--- src/rtl/plot_fifo_pkg.sv ---
// Shared pixel/done definitions for the drawer pipeline (circle, line, plot_fifo).
package plot_fifo_pkg;

    localparam int unsigned SCREEN_W = 160;
    localparam int unsigned SCREEN_H = 120;

    typedef struct packed {
        logic [7:0] x;
        logic [6:0] y;
        logic [2:0] colour;
    } pixel_t;

    typedef enum logic [1:0] {
        DONE_IDLE,
        DONE_PENDING,
        DONE_FIRE
    } done_state_t;

endpackage

--- src/rtl/plot_fifo_sync_fifo.sv ---
// Single-clock FIFO with occupancy count; writes while full and reads while empty are ignored.
module sync_fifo #(
    parameter int unsigned WIDTH = 18,
    parameter int unsigned DEPTH = 16
) (
    input  logic                     clk,
    input  logic                     rst,
    input  logic                     push,
    input  logic [WIDTH-1:0]         din,
    input  logic                     pop,
    output logic [WIDTH-1:0]         dout,
    output logic                     full,
    output logic                     empty,
    output logic [$clog2(DEPTH):0]   count
);

    localparam int unsigned AW = $clog2(DEPTH);

    logic [WIDTH-1:0] mem [DEPTH];
    logic [AW-1:0]    wr_ptr;
    logic [AW-1:0]    rd_ptr;
    logic             do_push;
    logic             do_pop;

    assign full    = (count == (AW+1)'(DEPTH));
    assign empty   = (count == '0);
    assign do_push = push & ~full;
    assign do_pop  = pop & ~empty;
    assign dout    = mem[rd_ptr];

    always_ff @(posedge clk) begin
        if (do_push) begin
            mem[wr_ptr] <= din;
        end
    end

    always_ff @(posedge clk) begin
        if (rst) begin
            wr_ptr <= '0;
            rd_ptr <= '0;
            count  <= '0;
        end else begin
            if (do_push) wr_ptr <= wr_ptr + AW'(1);
            if (do_pop)  rd_ptr <= rd_ptr + AW'(1);
            if (do_push && !do_pop)      count <= count + (AW+1)'(1);
            else if (do_pop && !do_push) count <= count - (AW+1)'(1);
        end
    end

endmodule

--- src/rtl/plot_fifo.sv ---
// Clips drawer pixels to the screen, buffers them, drains to the VGA adapter
// under valid/ready and pulses done once everything accepted has been delivered.
module plot_fifo #(
    parameter int unsigned DEPTH    = 16,
    parameter int unsigned SCREEN_W = plot_fifo_pkg::SCREEN_W,
    parameter int unsigned SCREEN_H = plot_fifo_pkg::SCREEN_H
) (
    input  logic        clk,
    input  logic        rst,
    input  logic [7:0]  in_x,
    input  logic [6:0]  in_y,
    input  logic [2:0]  in_colour,
    input  logic        in_plot,
    input  logic        in_done,
    input  logic        stat_clr,
    output logic [7:0]  vga_x,
    output logic [6:0]  vga_y,
    output logic [2:0]  vga_colour,
    output logic        vga_plot,
    input  logic        vga_ready,
    output logic        done,
    output logic        empty,
    output logic        overflow,
    output logic [15:0] clip_cnt
);

    import plot_fifo_pkg::*;

    localparam logic [8:0] X_LIM = 9'(SCREEN_W);
    localparam logic [7:0] Y_LIM = 8'(SCREEN_H);

    pixel_t                 in_pix;
    pixel_t                 head;
    logic                   clipped;
    logic                   wr_en;
    logic                   ovf_event;
    logic                   load;
    logic                   fifo_full;
    logic                   fifo_empty;
    logic [$clog2(DEPTH):0] fifo_count;
    done_state_t            state;
    done_state_t            state_n;
    logic                   wait_fall;

    assign in_pix    = {in_x, in_y, in_colour};
    assign clipped   = in_plot & (({1'b0, in_x} >= X_LIM) | ({1'b0, in_y} >= Y_LIM));
    // Full is judged on the start-of-cycle count, so a same-cycle read never makes room.
    assign wr_en     = in_plot & ~clipped & ~fifo_full;
    assign ovf_event = in_plot & ~clipped & fifo_full;
    assign load      = ~fifo_empty & (~vga_plot | vga_ready);
    assign empty     = (fifo_count == '0) & ~vga_plot;

    sync_fifo #(
        .WIDTH ($bits(pixel_t)),
        .DEPTH (DEPTH)
    ) u_fifo (
        .clk   (clk),
        .rst   (rst),
        .push  (wr_en),
        .din   (in_pix),
        .pop   (load),
        .dout  (head),
        .full  (fifo_full),
        .empty (fifo_empty),
        .count (fifo_count)
    );

    always_ff @(posedge clk) begin
        if (rst) begin
            vga_x      <= '0;
            vga_y      <= '0;
            vga_colour <= '0;
            vga_plot   <= 1'b0;
        end else if (load) begin
            vga_x      <= head.x;
            vga_y      <= head.y;
            vga_colour <= head.colour;
            vga_plot   <= 1'b1;
        end else if (vga_ready) begin
            vga_plot   <= 1'b0;
        end
    end

    always_ff @(posedge clk) begin
        if (rst || stat_clr) begin
            clip_cnt <= '0;
            overflow <= 1'b0;
        end else begin
            if (clipped && clip_cnt != '1) clip_cnt <= clip_cnt + 16'd1;
            if (ovf_event)                 overflow <= 1'b1;
        end
    end

    // wait_fall blocks re-arming until in_done has dropped after a pulse.
    always_ff @(posedge clk) begin
        if (rst) begin
            state     <= DONE_IDLE;
            wait_fall <= 1'b0;
        end else begin
            state <= state_n;
            if (state == DONE_FIRE && in_done) wait_fall <= 1'b1;
            else if (!in_done)                 wait_fall <= 1'b0;
        end
    end

    always_comb begin
        state_n = state;
        done    = 1'b0;
        case (state)
            DONE_IDLE: begin
                if (in_done && !wait_fall) state_n = DONE_PENDING;
            end
            DONE_PENDING: begin
                if (fifo_empty && !vga_plot && !wr_en) state_n = DONE_FIRE;
            end
            DONE_FIRE: begin
                done    = 1'b1;
                state_n = DONE_IDLE;
            end
            default: state_n = DONE_IDLE;
        endcase
    end

endmodule

--- config.mk ---
export PLATFORM = ihp-sg13g2
export DESIGN_NAME = plot_fifo
export DESIGN_NICKNAME = d
export VERILOG_FILES = /design/src/rtl/plot_fifo_pkg.sv /design/src/rtl/plot_fifo_sync_fifo.sv /design/src/rtl/plot_fifo.sv
export SDC_FILE = /design/constraint.sdc
export NUM_CORES = 1
export LEC_CHECK = 0
export BUFFER_PORTS_ARGS = -buffer_cell sg13g2_buf_2
export CAP_MARGIN = 20
export CORE_MARGIN = 22
export CORE_UTILIZATION = 50
export CTS_BUF_LIST = sg13g2_buf_4 sg13g2_buf_8
export CTS_CLUSTER_SIZE = 8
export DETAILED_ROUTE_END_ITERATION = 7
export PLACE_DENSITY = 0.7
export RECOVER_POWER = 100
export SLEW_MARGIN = 30
export SYNTH_ARGS = -nofsm -noshare
export SYNTH_HDL_FRONTEND = slang
export SYNTH_SLANG_ARGS = --single-unit
--- constraint.sdc ---
create_clock -name clk -period 3.8 [get_ports clk]
set_input_delay 0.38 -clock clk [delete_from_list [all_inputs] [get_ports clk]]
set_output_delay 0.38 -clock clk [all_outputs]
set_load 0.1 [all_outputs]
==> reports/metrics.yaml, run 1 <==
drt:
  totalWireLength_um: 47320
  wire_per_inst_um: 30.55
  wl_metal2_um: 23860
  ant_nets: 0
  vias: 9236
  drt_first_pass_iters: 4
  wl_metal4_um: 606
  drt_iter0_drc: 347
  route.detailed.drc: 0
  routed.top_layer: "Metal4"
  wl_metal3_um: 22850
  routed_via_density: 5.963
min_path:
  min_path_type: "input pin to register"
power_and_ir_drop:
  p_per_area_nw_per_um2: 303.2
  cellLeakagePower_nw: 1702
  p_total_mw: 9.823
  peakVddDrop_v: 0.003679
setup_path:
  rr_endpoint: "u_fifo.mem[15][12]"
  critPathLaunchType: "input pin"
  end_kind: "register"
  critical_path.max_fanout: 8
  crit_type: "input pin to register"
  cp-endpoint: "u_fifo.mem[15][12]"
  crit_arrival_ps: 2540
  rrSetupSlack_ps: 1750
  r2r_start: "u_fifo.count[0]"
  cp-startpoint: "in_x[6]"
  worstPathRequired_ps: 3970
  ff2ff_path_depth: 6
place:
  place_ws_ps: 1243
  io_buffers: 61
  gp_congestion: 0.4949
  hpwl_um: 34700
  dpl_cell_area_um2: 31140
yosys:
  syn-instance-count: 1098
  synth.avg_cell_area_um2: 25.99
  synth_cell_types: 35
  seq_area_frac_synth_pct: 58.36
  ys.warnings.count: 1
  synth-seq-cells: 340
  syn_area_um2: 28540
clock_network:
  clock-sinks: 340
  ctsRootBufferMaster: "buf_8"
  numCtsBuffers: 52
  cts_resized: 0
  ctsHoldBuffers: 0
  htreeDepth: 3
  clock_latency_ps: 290
  cts_buffer_depth: 3
  clk_pin_slew_worst_paths_ps: 30
  post_cts.repair.setup_buffers: 0
  cts_tree: "built"
finish:
  area_growth_pct: 13.50
  register_area_um2: 16660
  fill_cells: 2869
  multiInputGateArea_um2: 10550
  antenna_cells: 0
  layout_common_cells: "dfrbpq_1 (340), tiehi (340), mux2_1 (291)"
  stdcell_area_um2: 32390
  drive_gt1_share_pct: 5.165
  nets: 1569
sta:
  slew_violations: 0
  rsz0062_at_grt: "no"
  hold_ws_ps: 242.6
  hold_viol: 0
  setup_viol: 0
  slew_headroom_pct: 78.47
  fin_ws_ps: 1429
  finalCritPeriodShare_pct: 62.38
  fmax_mhz: 421.8
  drv_fanout: 0
  period_needed_ps: 2371
  finalClockSkew_ps: 8.664
  tightest_slew_ps: 539.9
  fin_tns_setup_ps: 0
die:
  row_count: 63
  core_um2: 56810
  initial_core_util_pct: 50.24
  ios: 62
  fp.dieArea_um2: 80050
  n_tap_cell: 0
  die_h_um: 282.9
  die_w_um: 282.9
global_routing:
  grt_use_total_pct: 7.720
  grt_pass1_vias: 10040
  grt_first_pass_wirelength_um: 72980
  grt_max_degree: 9
  grt_overflow_total: 0
  grt_antenna_before_repair: 0
status:
  status: "complete, no violations"
job:
  drv_cap: 0
-- critical path, stage by stage --
cell and delay [ps]:
buf_1 120, o21ai_1 300, nand3_1 300, nor4_1 490, nand3_1 480, buf_1 290, mux2_1 180
-- layout make-up --
| class | instances | share of cell area, % |
|---|---|---|
| Multi-Input combinational cell | 625 | 32.57 |
| Clock buffer | 57 | 4.150 |
| Timing Repair Buffer | 173 | 3.994 |
| Sequential cell | 340 | 51.42 |
| Inverter | 13 | 0.2184 |
| Clock inverter | 1 | 0.03361 |
| Tie cell | 340 | 7.617 |
-- synth_stat cells (all sizes together) --
master | instances | area (um^2)
dfrbpq | 340 | 16660
a21oi | 50 | 459.0
mux4 | 72 | 2743
and4 | 4 | 58.06
nor4 | 4 | 54.43
nand3 | 10 | 90.72
nand2 | 18 | 130.6
nor3 | 11 | 114.3
xor2 | 6 | 87.09
xnor2 | 8 | 116.1
or4 | 1 | 14.52
buf | 119 | 1227
or2 | 1 | 9.072
and3 | 7 | 88.91
o21ai | 14 | 127.0
nor2 | 48 | 352.0
nor2b | 11 | 99.79
nand4 | 9 | 97.98
nand2b | 1 | 9.072
inv | 13 | 70.76
or3 | 8 | 101.6
a21o | 2 | 25.40
a221oi | 1 | 14.52
a22oi | 40 | 433.9
tiehi | 1 | 7.258
mux2 | 291 | 5280
and2 | 8 | 72.58
-- state kept, by name, indices dropped and copies added (netlist names) --
name / count
vga_y: 7
vga_plot: 1
u_fifo.wr_ptr: 4
wait_fall: 1
u_fifo.rd_ptr: 4
overflow: 1
u_fifo.count: 5
u_fifo.mem: 288
vga_x: 8
clip_cnt: 16
state: 2
vga_colour: 3
-- cell families (layout without fill, tap and decap cells) --
family	after synthesis	in the layout	synth area share, %
muxes	363	363	28.11
buffers and inverters	132	244	4.545
AOI/OAI and AO/OA	107	107	3.714
other	1	340	0.02543
and+or+nand+nor	141	141	4.533
xor gates and xnor gates	14	14	0.7120
DFF	340	340	58.36
-- per-stage QoR --
step | std cells | utilization, %
2_1_floorplan | 1437 | -
3_5_place_dp | 1491 | 54.82
4_1_cts | 1549 | 57.21
3_3_place_gp | 1491 | 54.82
5_1_grt | 1549 | 57.02
6_report | 1549 | 57.02
-- where the power goes --
| group | switching, mW | total (mW) | internal (mW) |
|---|---|---|---|
| logic | 1.10 | 2.13 | 1.02 |
| clock network | 0.895 | 2.00 | 1.11 |
| registers | 0.175 | 5.69 | 5.52 |
-- worst min-delay path by stage --
stage,cells after the start,endpoint,startpoint,slack (ps)
detailed placement,1,state[0],state[1],260
finish,3,wait_fall,in_done,240
global placement,1,state[0],state[1],250
floorplan,1,state[0],state[1],250
global route,3,wait_fall,in_done,230
CTS,3,wait_fall,in_done,220
-- routing by layer --
| layer | global-route usage, % | vias to the layer above |
|---|---|---|
| Metal5 | 0 | - |
| Metal4 | 0.05359 | 0 |
| Metal3 | 13.50 | 94 |
| Metal2 | 17.72 | 4248 |
| Metal1 | - | 4894 |
No activity file was read; power rests on OpenSTA's default activity.
==> run 2: changes to the inputs <==
ABC_AREA = 1   (was default)
clock period = 2.2 ns   (was 3.8 ns; I/O delays follow)
==> reports/metrics.yaml, run 2 <==
global_routing:
  grt_use_total_pct: 9.685  # +2.0 points
  grt_antenna_before_repair: 0  # unchanged
  grt_overflow_total: 0  # unchanged
  grt_pass1_vias: 13570  # +35%
  grt_first_pass_wirelength_um: 92590  # +27%
  grt_max_degree: 9  # unchanged
setup_path:
  critPathLaunchType: "register"
  worstPathRequired_ps: 2380  # -1590 ps
  cpMostUsedCell: "nor3_2"
  path_cells: "nand2_2, nor3_2, nand4_1, buf_2, nor3_2, nand4_1, nor3_2, nand3_1, nand2_1, inv_8, buf_1, nor2_2, nor2_1"
  max_stage_delay_ps: 240  # -250 ps
  end_kind: "register"
  crit_arrival_ps: 2260  # -280 ps
  crit_type: "register to register"
  cpMaxStageDelayCell: "dfrbpq_1"
  critical_path.max_fanout: 7  # -1
clock_network:
  cts_buffer_depth: 3  # unchanged
  htreeDepth: 3  # unchanged
  numCtsBuffers: 52  # unchanged
  cts_tree: "built"
  clock-sinks: 340  # unchanged
  ctsHoldBuffers: 0  # unchanged
  clock_latency_ps: 300  # about the same
  clk_pin_slew_worst_paths_ps: 30  # about the same
  ctsRootBufferMaster: "buf_8"
drt:
  drt_first_pass_iters: 4  # unchanged
  ant_nets: 0  # unchanged
  routed_via_density: 5.735  # -3.8%
  drt_iter0_drc: 681  # +96%
  route.detailed.drc: 0  # unchanged
  wl_metal3_um: 28790  # +26%
  wl_metal2_um: 29660  # +24%
  wl_metal4_um: 1742  # +190%
  wire_per_inst_um: 25.85  # -15%
  totalWireLength_um: 60190  # +27%
  vias: 13350  # +45%
sta:
  tightest_slew_ps: 437.6  # -102.3 ps
  drv_fanout: 0  # unchanged
  slew_headroom_pct: 82.55  # +4.1 points
  slew_violations: 0  # unchanged
  finalCritPeriodShare_pct: 94.34
  hold_ws_ps: 101.1  # -141.5 ps
  setup_viol: 0  # unchanged
  fmax_mhz: 481.8
  period_needed_ps: 2076
  hold_viol: 0  # unchanged
  finalClockSkew_ps: 12.61  # +3.947 ps
  fin_tns_setup_ps: 0  # unchanged
place:
  io_buffers: 61  # unchanged
  dp.cells: 2267  # +52%
  hpwl_um: 45610  # +31%
  gp_congestion: 0.5166  # +4.4%
die:
  row_count: 63  # unchanged
  ios: 62  # unchanged
  initial_core_util_pct: 50.48  # +0.23 points
  die_h_um: 284.0  # +0.37%
  fp.dieArea_um2: 80630  # +0.73%
  n_tap_cell: 0  # unchanged
  die_w_um: 284.0  # +0.37%
  core_um2: 57040  # +0.40%
yosys:
  synth_ff_type: "dfrbpq_1"
  synthTopCellsByArea: "dfrbpq_1 (58%), o21ai_1 (9.7%), nand2_1 (9.1%)"
  netlist.top_cell.by_area: "dfrbpq_1"
  yosys-top-cells-count: "nand2_1 (362), dfrbpq_1 (340), o21ai_1 (307)"
  synth.avg_cell_area_um2: 16.22  # -38%
  synth_cell_types: 29  # -17%
  ys.warnings.count: 1  # unchanged
  yosysMostFrequentCell: "nand2_1"
  synth-seq-cells: 340  # unchanged
  syn_area_um2: 28790  # +0.87%
  syn-instance-count: 1775  # +62%
  seq_area_frac_synth_pct: 57.85  # -0.51 points
  synth_top_area_share_pct: 57.85  # -0.51 points
min_path:
  min_path_type: "input pin to register"
finish:
  layout_commonest_cell: "nand2_1"
  largest_register_ffs: 288  # unchanged
  reg_top3: "u_fifo.mem: 288 flops, clip_cnt: 16 flops, vga_x: 8 flops"
  area_growth_pct: 17.32
  drive_gt1_share_pct: 4.725  # -0.44 points
  antenna_cells: 0  # unchanged
  regMostFlops: "u_fifo.mem"
  nets: 2348  # +50%
  layout_common_cells: "nand2_1 (364), dfrbpq_1 (340), tiehi (340)"
  layout.cells.non_filler: 2328  # +50%
  fill_cells: 3111  # +8.4%
power_and_ir_drop:
  p_per_area_nw_per_um2: 497.8  # +64%
  peakVddDrop_v: 0.006035  # +64%
  cellLeakagePower_nw: 1589  # -6.6%
status:
  status: "complete, no violations"
job:
  drv_cap: 0  # unchanged
[run 2: changes by cell type after synthesis, moves of 20 or more]
cell,previous run,this run
mux4_1,72,0
inv_1,13,53
buf_4,21,1
o21ai_1,14,307
nand3_1,10,138
a21oi_1,49,113
nor2_1,47,79
nand2b_1,1,117
buf_1,74,139
nand2_1,18,362
a221oi_1,1,21
mux2_1,291,4
[run 2: what timing repair did]
item	CTS	global route
setup buffers	0	3
endpoints found under the setup margin	0	8
resized for setup	0	0
[run 2: cell families after synthesis]
logic type	count (synthesis)	share of synthesized area [%]
flops	340	57.85
other cells	1	0.02521
xor+xnor	13	0.6554
compound gates	468	15.32
mux	4	0.2521
simple gates	748	20.97
buf+inv	201	4.922
[run 2: worst paths after layout]
path / from / to / slack, ps / depth (start not counted)
worst max-delay path: clip_cnt[1] / clip_cnt[2] / 120 / 13
worst min-delay path: in_done / wait_fall / 100 / 3
worst max register to register: clip_cnt[1] / clip_cnt[2] / 120 / 13
worst min register to register: u_fifo.mem[9][5] / u_fifo.mem[9][5] / 290 / 2
[run 2: area by class of cell]
class                      instances  area, um^2  area share [%]
sequential                       340       16660           49.31
clock buffer                      57        1344           3.980
timing repair buffer             300        2266           6.709
tie                              340        2468           7.306
multi-input combinational       1233       10700           31.69
clock inverter                     1       10.89         0.03223
inverter                          57       328.4          0.9723
[run 2: critical path: cells and delay by family, from the launching register on]
family	cells	cell delay [ps]
simple gates	10	1380
buf+inv	3	350
flops	1	240
[run 2: metrics by stage]
step                util (%)  instance area [um^2]  setup slack [ps]  power [mW]
global route           59.22                 33780            -29.60       17.48
floorplan                  -                 31250             152.2       12.24
finish                 59.22                 33780             124.4       16.81
global placement       57.35                 32710             255.5       13.37
detailed placement     57.35                 32710             93.73       13.44
CTS                    59.73                 34070             86.98       16.87
[run 2: metal layers]
metal   global-route usage [%]  share of wire [%]
Metal2                   22.54                 49
Metal4                 0.03203                2.9
Metal3                   16.71                 48
Metal5                       0                  0
[run 2: report_power, final]
part | switching [mW] | internal, mW
sequential | 0.266 | 9.36
clock | 1.56 | 1.91
combinational | 2.58 | 1.14
total | 4.41 | 12.4
==> run 3: changes to the inputs <==
CTS_CLUSTER_SIZE = 4   (was 8)
REMOVE_ABC_BUFFERS = 1   (was default)
==> reports/metrics.yaml, run 3 (synthesized netlist as in run 2, its figures left out) <==
clock_network:
  clock_latency_ps: 350  # +50 ps
  cts_tree: "built"
  clock-sinks: 340  # unchanged
  ctsHoldBuffers: 0  # unchanged
  numCtsBuffers: 102  # +96%
  htreeDepth: 4  # +1
  clk_pin_slew_worst_paths_ps: 20  # about the same
  ctsRootBufferMaster: "buf_8"
  cts_buffer_depth: 3  # unchanged
place:
  dp.cells: 2258  # -0.40%
  dpl_cell_area_um2: 32500  # -0.67%
  gp_congestion: 0.5015  # -2.9%
  io_buffers: 61  # unchanged
  place_ws_ps: 153.8  # +60.03 ps
  hpwl_um: 45290  # -0.70%
power_and_ir_drop:
  peakVddDrop_v: 0.01038  # +72%
  p_int_mw: 14.23  # +15%
  power_frac_comb_pct: 19.4  # -2.7 points
  switching_share_pct: 25.13  # -1.1 points
  power_frac_seq_pct: 50.8  # -6.4 points
  p_per_area_nw_per_um2: 543.4  # +9.1%
  power.switching_mw: 4.777  # +8.4%
  cellLeakagePower_nw: 1545  # -2.8%
  p_clk_share_pct: 29.9  # +9.2 points
min_path:
  worstHoldStart: "in_done"
  hold-path-cell-count: 3  # unchanged
  min_to: "wait_fall"
  min_path_type: "input pin to register"
sta:
  fmax_mhz: 506.5  # +5.1%
  fin_ws_ps: 225.7  # +101.3 ps
  slew_headroom_pct: 82.60  # about the same
  drv_fanout: 1  # +1
  slew_violations: 0  # unchanged
  rsz0062_at_grt: "no"
  hold_viol: 0  # unchanged
  setup_viol: 0  # unchanged
  tightest_slew_ps: 436.2  # -1.336 ps
  finalClockSkew_ps: 16.46  # +3.851 ps
  finalCritPeriodShare_pct: 89.74  # -4.6 points
  period_needed_ps: 1974  # -101.3 ps
global_routing:
  grt_overflow_total: 0  # unchanged
  grt_first_pass_wirelength_um: 94610  # +2.2%
  grt_antenna_before_repair: 0  # unchanged
  grt_use_total_pct: 9.967  # +0.28 points
  grt_pass1_vias: 13840  # +2.0%
  grt_max_degree: 17  # +8
setup_path:
  critPathBufInv: 2  # -1
  critical_path.max_fanout: 8  # +1
  crit_arrival_ps: 2190  # -70 ps
  ff2ff_path_depth: 12  # -1
  cp-startpoint: "clip_cnt[0]"
  path_cells: "nand2_2, nor3_2, nand4_1, nor3_2, nand4_1, nor3_2, nand3_1, buf_1, buf_1, nand3_1, nand2_1, nor2_1"
  critPathLaunchType: "register"
  cpMostUsedCell: "nor3_2"
  rrSetupSlack_ps: 230  # +100 ps
  cpMaxStageDelayCell: "nand4_1"
  crit_type: "register to register"
  max_stage_delay_ps: 250  # about the same
  rr_endpoint: "clip_cnt[7]"
  r2r_start: "clip_cnt[0]"
  end_kind: "register"
  worstPathRequired_ps: 2410  # +30 ps
  crit_family: "simple AND/OR/NAND/NOR gates"
drt:
  route.detailed.drc: 0  # unchanged
  drt_first_pass_iters: 5  # +1
  totalWireLength_um: 61410  # +2.0%
  drt_iter0_drc: 760  # +12%
  wire_per_inst_um: 25.89  # +0.14%
  routed_via_density: 5.855  # +2.1%
  vias: 13890  # +4.0%
  ant_nets: 0  # unchanged
die:
  ios: 62  # unchanged
  row_count: 63  # unchanged
  core_um2: 57040  # unchanged
  fp.dieArea_um2: 80630  # unchanged
  n_tap_cell: 0  # unchanged
  initial_core_util_pct: 50.48  # unchanged
  die_w_um: 284.0  # unchanged
  die_h_um: 284.0  # unchanged
finish:
  drive_gt1_share_pct: 6.661  # +1.9 points
  stdcell_area_um2: 34990  # +3.6%
  area_growth_pct: 21.52
  regMostFlops: "u_fifo.mem"
  layout.cells.non_filler: 2372  # +1.9%
  nets: 2387  # +1.7%
  reg_top3: "u_fifo.mem: 288 flops, clip_cnt: 16 flops, vga_x: 8 flops"
  layout_common_cells: "nand2_1 (363), dfrbpq_1 (340), tiehi (340)"
  layout_commonest_cell: "nand2_1"
  antenna_cells: 0  # unchanged
  largest_register_ffs: 288  # unchanged
job:
  drv_cap: 0  # unchanged
status:
  status: "complete, but fails checks"
  violations: "fanout limit"
[run 3: cell types whose count changed in the layout (fill, tap and decap cells not counted), sizes merged]
cell	previous run	this run
inv	58	57
buf	357	402
[run 3: worst reg2reg max path: cells and delay by family (launching register included)]
family / cells / stage delay, ps
simple gates: 10 / 1330
flops: 1 / 220
buf+inv: 2 / 310
[run 3: power by group through the flow]
stage	Combinational, mW	Clock, mW	Sequential (mW)
2_1_floorplan	1.98	0	10.2
3_3_place_gp	3.63	0	9.71
3_5_place_dp	3.69	0	9.72
4_1_cts	3.72	5.70	9.66
5_1_grt	4.06	5.98	9.71
6_report	3.68	5.68	9.65
[run 3: cell type report]
class,instances,area (um^2)
multi-input combinational,1233,10710
timing repair buffer,289,2161
inverter,57,328.4
fill,3053,22050
clock buffer,113,2665
tie,340,2468
sequential,340,16660
[run 3: metrics by stage]
stage                     setup TNS, ps  power, mW  hold slack (ps)  utilization, %
after floorplan                  -16320      12.19            261.5               -
after global placement                0      13.34            275.0           56.97
after detailed placement              0      13.41            278.8           56.97
after CTS                             0      19.08            42.71           61.64
after global routing                  0      19.75            29.93           61.34
final                                 0      19.01            72.33           61.34
[run 3: timing repair]
action	in CTS	in global routing
setup buffers	0	1
gates resized for setup	0	1
setup endpoints to repair	0	9
[run 3: layer usage]
layer / global-route usage, % / share of wire, % / vias up / routed length (um)
Metal1: - / - / 7094 / -
Metal2: 24.60 / 51 / 6361 / 31560
Metal3: 15.90 / 44 / 428 / 27020
Metal4: 0.2670 / 4.5 / 4 / 2784
Metal5: 0 / 0.070 / - / 43
[run 3: how the worst max path moves through the flow]
stage / slack (ps) / cells after the start / to
after floorplan: -910 / 7 / vga_y[0]
after global placement: 130 / 11 / u_fifo.mem[5][13]
after detailed placement: 150 / 13 / u_fifo.count[4]
after CTS: 160 / 13 / u_fifo.count[4]
after global routing: 30 / 12 / u_fifo.mem[15][1]
final: 230 / 12 / clip_cnt[7]
